--- config.mk ---
export PLATFORM = asap7
export DESIGN_NAME = seg7_scan_ctrl
export DESIGN_NICKNAME = d
export VERILOG_FILES = /design/src/rtl/seg7_pkg.sv /design/src/rtl/seg7_decoder.sv /design/src/rtl/seg7_scan_ctrl.sv
export SDC_FILE = /design/constraint.sdc
export NUM_CORES = 1
export LEC_CHECK = 0
export ABC_AREA = 1
export BUFFER_PORTS_ARGS = -buffer_cell BUFx2_ASAP7_75t_R
export CAP_MARGIN = 20
export CORE_MARGIN = 2
export CORE_UTILIZATION = 65
export CORNER = WC
export CTS_BUF_LIST = BUFx8_ASAP7_75t_R
export CTS_CLUSTER_SIZE = 28
export DETAILED_ROUTE_END_ITERATION = 12
export GPL_TIMING_DRIVEN = 0
export PLACE_DENSITY = 0.88
export SYNTH_ARGS = -nofsm -noshare
export SYNTH_HDL_FRONTEND = slang
export SYNTH_HIERARCHICAL = 1
export SYNTH_MINIMUM_KEEP_SIZE = 0
export SYNTH_SLANG_ARGS = --single-unit
--- constraint.sdc ---
# times in ps, capacitances in fF
create_clock -name clk -period 967 [get_ports clk]
set_input_delay 0 -clock clk [delete_from_list [all_inputs] [get_ports clk]]
set_output_delay 0 -clock clk [all_outputs]
set_load 0.5 [all_outputs]
--- src/rtl/seg7_pkg.sv ---
// -----------------------------------------------------------------------------
// seg7_pkg
// Shared types and helpers for the 7-segment scan controller.
//   scan_state_t : scan FSM states (S_BLANK = guard phase, S_DRIVE = digit on)
//   SEG7_BLANK   : active-low segment pattern with every segment off
//   lz_mask()    : leading-zero blank mask for a packed hex value
// -----------------------------------------------------------------------------
package seg7_pkg;

    typedef enum logic [0:0] {
        S_BLANK = 1'b0,
        S_DRIVE = 1'b1
    } scan_state_t;

    localparam logic [6:0] SEG7_BLANK      = 7'h7F;
    localparam int         SEG7_MAX_DIGITS = 16;

    // Bit k (k > 0) is set when nibbles k..num_digits-1 are all zero.
    // Digit 0 is never part of the mask so a zero value still shows "0".
    function automatic logic [SEG7_MAX_DIGITS-1:0] lz_mask(
        input logic [4*SEG7_MAX_DIGITS-1:0] value,
        input int                           num_digits
    );
        logic [SEG7_MAX_DIGITS-1:0] mask;
        logic                       upper_zero;
        mask       = '0;
        upper_zero = 1'b1;
        for (int k = SEG7_MAX_DIGITS - 1; k >= 1; k--) begin
            if (k < num_digits) begin
                upper_zero = upper_zero & (value[4*k +: 4] == 4'h0);
                mask[k]    = upper_zero;
            end
        end
        return mask;
    endfunction

endpackage

--- src/rtl/seg7_decoder.sv ---
// -----------------------------------------------------------------------------
// seg7_decoder
// Combinational hex-to-7-segment decoder, active-low outputs, bit order gfedcba.
//   n_rst  in  1  active-low blank (0 forces all segments off)
//   nibble in  4  hex digit to display
//   seg    out 7  segment drive, active-low
// -----------------------------------------------------------------------------
module seg7_decoder
    import seg7_pkg::*;
(
    input  logic       n_rst,
    input  logic [3:0] nibble,
    output logic [6:0] seg
);

    always_comb begin
        seg = SEG7_BLANK;
        if (n_rst) begin
            case (nibble)
                4'h0: seg = 7'h40;
                4'h1: seg = 7'h79;
                4'h2: seg = 7'h24;
                4'h3: seg = 7'h30;
                4'h4: seg = 7'h19;
                4'h5: seg = 7'h12;
                4'h6: seg = 7'h02;
                4'h7: seg = 7'h78;
                4'h8: seg = 7'h00;
                4'h9: seg = 7'h10;
                4'hA: seg = 7'h08;
                4'hB: seg = 7'h03;
                4'hC: seg = 7'h46;
                4'hD: seg = 7'h21;
                4'hE: seg = 7'h06;
                4'hF: seg = 7'h0E;
                default: seg = SEG7_BLANK;
            endcase
        end
    end

endmodule

--- src/rtl/seg7_scan_ctrl.sv ---
// -----------------------------------------------------------------------------
// seg7_scan_ctrl
// Time-multiplexed scan controller for NUM_DIGITS common-anode 7-segment digits.
// New values arrive over valid/ready and are committed only at a frame wrap so
// a frame never mixes old and new digits.
//   clk      in   1             clock
//   rst      in   1             synchronous reset, active-high
//   i_valid  in   1             new display value offered
//   o_ready  out  1             a value can be accepted (no pending value)
//   i_value  in   4*NUM_DIGITS  hex nibbles, nibble k -> digit k (digit 0 = LS)
//   i_dig_en in   NUM_DIGITS    per-digit enable, 0 keeps the digit dark
//   o_seg    out  7             segments, active-low (7'h7F = blank)
//   o_dig_n  out  NUM_DIGITS    anode selects, active-low, one-hot-or-none
//   o_frame  out  1             one-cycle pulse after each frame wrap
// Build option: define SEG7_LZB_EN to enable leading-zero blanking.
// -----------------------------------------------------------------------------
module seg7_scan_ctrl
    import seg7_pkg::*;
#(
    parameter int NUM_DIGITS = 4,
    parameter int SCAN_DIV   = 50000,
    parameter int GUARD_CYC  = 16
) (
    input  logic                    clk,
    input  logic                    rst,
    input  logic                    i_valid,
    output logic                    o_ready,
    input  logic [4*NUM_DIGITS-1:0] i_value,
    input  logic [NUM_DIGITS-1:0]   i_dig_en,
    output logic [6:0]              o_seg,
    output logic [NUM_DIGITS-1:0]   o_dig_n,
    output logic                    o_frame
);

    localparam int CNT_MAX = (SCAN_DIV > GUARD_CYC) ? SCAN_DIV : GUARD_CYC;
    localparam int CNT_W   = $clog2(CNT_MAX + 1);
    localparam int IDX_W   = (NUM_DIGITS > 1) ? $clog2(NUM_DIGITS) : 1;
    localparam int VAL_W   = 4 * NUM_DIGITS;

    localparam logic [CNT_W-1:0] DRIVE_LAST = CNT_W'(SCAN_DIV - 1);
    localparam logic [CNT_W-1:0] GUARD_LAST = CNT_W'((GUARD_CYC > 0) ? GUARD_CYC - 1 : 0);
    localparam logic [IDX_W-1:0] IDX_LAST   = IDX_W'(NUM_DIGITS - 1);

    // With no guard phase the blank state is never visited, so the scan
    // starts (and keeps) driving straight away.
    localparam scan_state_t POST_DRIVE = (GUARD_CYC > 0) ? S_BLANK : S_DRIVE;

    scan_state_t            state_reg, state_next;
    logic [CNT_W-1:0]       cnt_reg, cnt_next;
    logic [IDX_W-1:0]       idx_reg, idx_next;
    logic [VAL_W-1:0]       active_reg;
    logic [VAL_W-1:0]       pending_reg;
    logic                   pending_valid_reg;
    logic [6:0]             seg_reg, seg_next;
    logic [NUM_DIGITS-1:0]  dig_n_reg, dig_n_next;
    logic                   frame_reg;
    logic                   wrap;
    logic                   xfer;

    logic [3:0]             nibbles [NUM_DIGITS];
    logic [NUM_DIGITS-1:0]  dig_sel;
    logic [NUM_DIGITS-1:0]  blank_mask;
    logic [3:0]             nibble_cur;
    logic                   show;
    logic [6:0]             dec_seg;

    // Per-digit nibble slices and one-hot decode of the scan index.
    genvar gi;
    generate
        for (gi = 0; gi < NUM_DIGITS; gi++) begin : g_digit
            assign nibbles[gi] = active_reg[4*gi +: 4];
            assign dig_sel[gi] = (idx_reg == IDX_W'(gi));
        end
    endgenerate

`ifdef SEG7_LZB_EN
    logic [4*SEG7_MAX_DIGITS-1:0] active_ext;
    logic [SEG7_MAX_DIGITS-1:0]   lz_full;
    assign active_ext = (4*SEG7_MAX_DIGITS)'(active_reg);
    assign lz_full    = lz_mask(active_ext, NUM_DIGITS);
    assign blank_mask = lz_full[NUM_DIGITS-1:0];
`else
    assign blank_mask = '0;
`endif

    always_comb begin
        nibble_cur = 4'h0;
        for (int k = 0; k < NUM_DIGITS; k++) begin
            if (dig_sel[k]) nibble_cur = nibble_cur | nibbles[k];
        end
    end

    seg7_decoder u_decoder (
        .n_rst  (1'b1),
        .nibble (nibble_cur),
        .seg    (dec_seg)
    );

    // Scan sequencing: guard phase, then drive phase, per digit.
    always_comb begin
        state_next = state_reg;
        cnt_next   = cnt_reg + CNT_W'(1);
        idx_next   = idx_reg;
        wrap       = 1'b0;
        case (state_reg)
            S_BLANK: begin
                if (cnt_reg == GUARD_LAST) begin
                    state_next = S_DRIVE;
                    cnt_next   = '0;
                end
            end
            default: begin
                if (cnt_reg == DRIVE_LAST) begin
                    state_next = POST_DRIVE;
                    cnt_next   = '0;
                    if (idx_reg == IDX_LAST) begin
                        idx_next = '0;
                        wrap     = 1'b1;
                    end else begin
                        idx_next = idx_reg + IDX_W'(1);
                    end
                end
            end
        endcase
    end

    always_comb begin
        show       = (state_reg == S_DRIVE) && |(i_dig_en & dig_sel) && !(|(blank_mask & dig_sel));
        dig_n_next = show ? ~dig_sel : '1;
        seg_next   = show ? dec_seg : SEG7_BLANK;
    end

    assign xfer = i_valid & ~pending_valid_reg;

    always_ff @(posedge clk) begin
        if (rst) begin
            state_reg         <= (GUARD_CYC > 0) ? S_BLANK : S_DRIVE;
            cnt_reg           <= '0;
            idx_reg           <= '0;
            active_reg        <= '0;
            pending_reg       <= '0;
            pending_valid_reg <= 1'b0;
            seg_reg           <= SEG7_BLANK;
            dig_n_reg         <= '1;
            frame_reg         <= 1'b0;
        end else begin
            state_reg <= state_next;
            cnt_reg   <= cnt_next;
            idx_reg   <= idx_next;
            seg_reg   <= seg_next;
            dig_n_reg <= dig_n_next;
            frame_reg <= wrap;
            // Commit uses the pending flag from before this edge; a transfer
            // landing on the wrap cycle waits for the following wrap.
            if (wrap && pending_valid_reg) begin
                active_reg <= pending_reg;
            end
            if (xfer) begin
                pending_reg       <= i_value;
                pending_valid_reg <= 1'b1;
            end else if (wrap) begin
                pending_valid_reg <= 1'b0;
            end
        end
    end

    assign o_ready = ~pending_valid_reg;
    assign o_seg   = seg_reg;
    assign o_dig_n = dig_n_reg;
    assign o_frame = frame_reg;

endmodule

==> metrics.txt <==
RSZ-0062 raised after global routing no; Layout Cells excl Fill ~500; commonest cells in the synthesized netlist 64 x DFFHQNx1, 58 x NAND2x1, 44 x INVx1, 32 x NOR2x1, 28 x OAI21x1; Worst Skew roughly 4.3 ps; count leader, synth DFFHQNx1; input/output buffers 34; r2r startpoint idx_reg[1]; DIE AREA 164 sq um; critical path cell sequence NAND2x1, INVx1, AO22x1, AO221x1, BUFx6f, NAND2x2, NAND2x1, AOI21x1, NAND2x2, OR2x2; Synth Warn # 33; VDD IR max 0.817 mV; CP Data Arrival Time 548 ps; maxcap violations 0; #FFs+latches synth 64; Hold Crit Start i_valid; slowest CP cell DFFHQNx1; Syn Area/Cell roughly 0.13 sq um; DRT iter0 DRCs 74; clock slew at reported path FFs ~21 ps; I/O Pins 36; CTS Sinks 64; Final Wtd Congestion 0.562; leading area contributor after synthesis DFFHQNx1; total track usage ~5.8%; register area share after synthesis between 30 and 40%; total CTS buffers 9; CP peak stage delay about 100 ps; Pwr Density 2200 nW/um^2; Distinct cells, synth 37; DRT Pass-1 Iters 4; WS Path Type reg2reg; Pleak around 800 nW; Max-Slew Margin vs Limit a little under three quarters; final hold viol count 1; cell row count 31; fin crit period 480 ps; Synth Net Count roughly 400; core box area 72.8 sq um; status complete, but fails checks; Worst EP required about 1000 ps; Async SR Flop Fraction 0%; Max Root-Sink Buffers 2; Die Y 12.8 microns; Max Clock Freq roughly 2100 MHz; CTS tree built; final worst path period share between 40 and 50%; routed vias 3078; HPWL after DPL around 590 microns; Antenna Violating Nets Remaining 0; M4 Wirelength between 50 and 60 microns; Final Max Tran Viols 0; first-pass GRT wire length 1260 microns; CTS resizes 0; cell area after synthesis 50.2 sq um; startpoint types register; Primary FF master, synth DFFHQNx1; DRC Markers 0; initial core utilization 69.0%; share of cells above drive strength 1 between 30% and 40%; WL M3 around 370 microns; Vias per Instance approximately 6.1; Synth top area share 37.2%; Worst-Skew Late Latency between 70 and 80 ps; FF-to-FF setup slack approximately 490 ps; H-tree depth 3; HP Class in2reg; failing checks negative hold slack; ant diodes 0; largest net degree at the start of global routing 11; Nets 460; setup violators final 0; Post-Syn Instances roughly 400; number of global-route vias before repair between 2000 and 3000; Least-Margin Pin Slew about 90 ps; WL M2 slightly below 300 microns; Worst setup EP type register; crit path launch idx_reg[1]; grt total ovfl 0; final hold slack -0.195 ps; placed insts just under 500; Synth-to-Final Area Change 13.1%; root buffer cell BUFx8; setup_tns 0 ps; Area contributors post-synth DFFHQNx1 37%, NAND2x1 10%, OAI21x1 6.5%, NOR2x1 5.6%, NOR2x2 4.1%; CP Max Fanout 8; DR WL/cell between 1 and 1.5 microns; die extent in x 12.8 microns; Total Wirelength between 700 and 800 microns
[final cells by class]
| type | count | area (sq um) |
|---|---|---|
| inverter | 50 | 2.33 |
| timing repair buffer | 37 | 2.70 |
| fill | 343 | 16.0 |
| tie | 1 | 0.0437 |
| clock inverter | 6 | 0.335 |
| buffer | 33 | 3.00 |
| multi-input combinational | 241 | 26.2 |
| clock buffer | 10 | 1.75 |
| sequential | 64 | 18.7 |
| tap | 62 | 1.81 |
[path summary, 6_finish.rpt]
check	endpoint	cells past startpoint
setup / recovery	o_seg[5]	10
hold reg to reg	cnt_reg[13]	1
setup reg to reg	o_seg[5]	10
hold / removal	pending_valid_reg	4
[per-layer routing]
| metal | up-vias | global-route usage (%) | part of all wire [%] |
|---|---|---|---|
| M7 | - | 0 | 0 |
| M6 | 0 | 0 | 0 |
| M2 | 1637 | 12.2 | 40 |
| M4 | 24 | 2.34 | 8.0 |
| M1 | 1309 | - | - |
| M5 | 0 | 2.03 | 2.2 |
| M3 | 108 | 11.6 | 50 |
[layout by cell type, fill, tap and decap left out, types with 5 or more instances in the layout]
cell type,synthesis,final
DFFHQNx1,64,64
AND3x1,10,10
OA211x2,16,16
NOR2x2,14,14
BUFx8,0,10
AO21x1,7,7
AND2x4,9,9
OR2x2,8,8
AOI21x1,8,8
OAI21x1,28,28
NAND2x1,58,58
XNOR2x2,5,5
NAND3x1,5,5
BUFx2,26,63
AND2x2,13,13
INVx1,44,47
NOR2x1,32,32
[where the power goes]
part / switching, mW / total, mW / leakage (nW) / internal (mW)
clock network: 0.0216 / 0.0503 / 36.9 / 0.0286
registers: 0.00123 / 0.0650 / 176 / 0.0636
logic: 0.00451 / 0.00992 / 591 / 0.00482
total: 0.0273 / 0.125 / 804 / 0.0970
[logic make-up (layout without fill, tap and decap cells)]
logic type / Yosys count / after routing / share of synthesized area (%)
other: 1 / 1 / 0.0871
and+or+nand+nor: 160 / 160 / 32.6
DFF: 64 / 64 / 37.2
AOI/OAI and AO/OA: 74 / 74 / 17.3
xor gates and xnor gates: 7 / 7 / 2.24
buffers and inverters: 83 / 136 / 10.6
[through the flow]
stage          setup WS, ps  instance area [sq um]  hold WS (ps)  util, %  total power, mW
3_5_place_dp            490                   54.5          43.2     74.9           0.0767
6_report                487                   56.8        -0.195     78.0            0.125
3_3_place_gp            492                   54.5          41.9     74.9           0.0765
4_1_cts                 492                   56.8          1.85     78.0            0.126
2_1_floorplan           514                   50.2          14.7        -           0.0745
5_1_grt                 472                   56.8         0.214     78.0            0.128
[critical path: cells and delay by family, from the launching register on]
kind            cells  cell delay, ps
flops               1             102
buf+inv             2              81
simple gates        5             159
compound gates      3             131
[what timing repair did]
action                                 CTS  global route
hold buffers                             3             0
setup buffers                            0             0
endpoints found under the hold margin    5             0
Note: power is estimated with default switching activity, not from simulation.
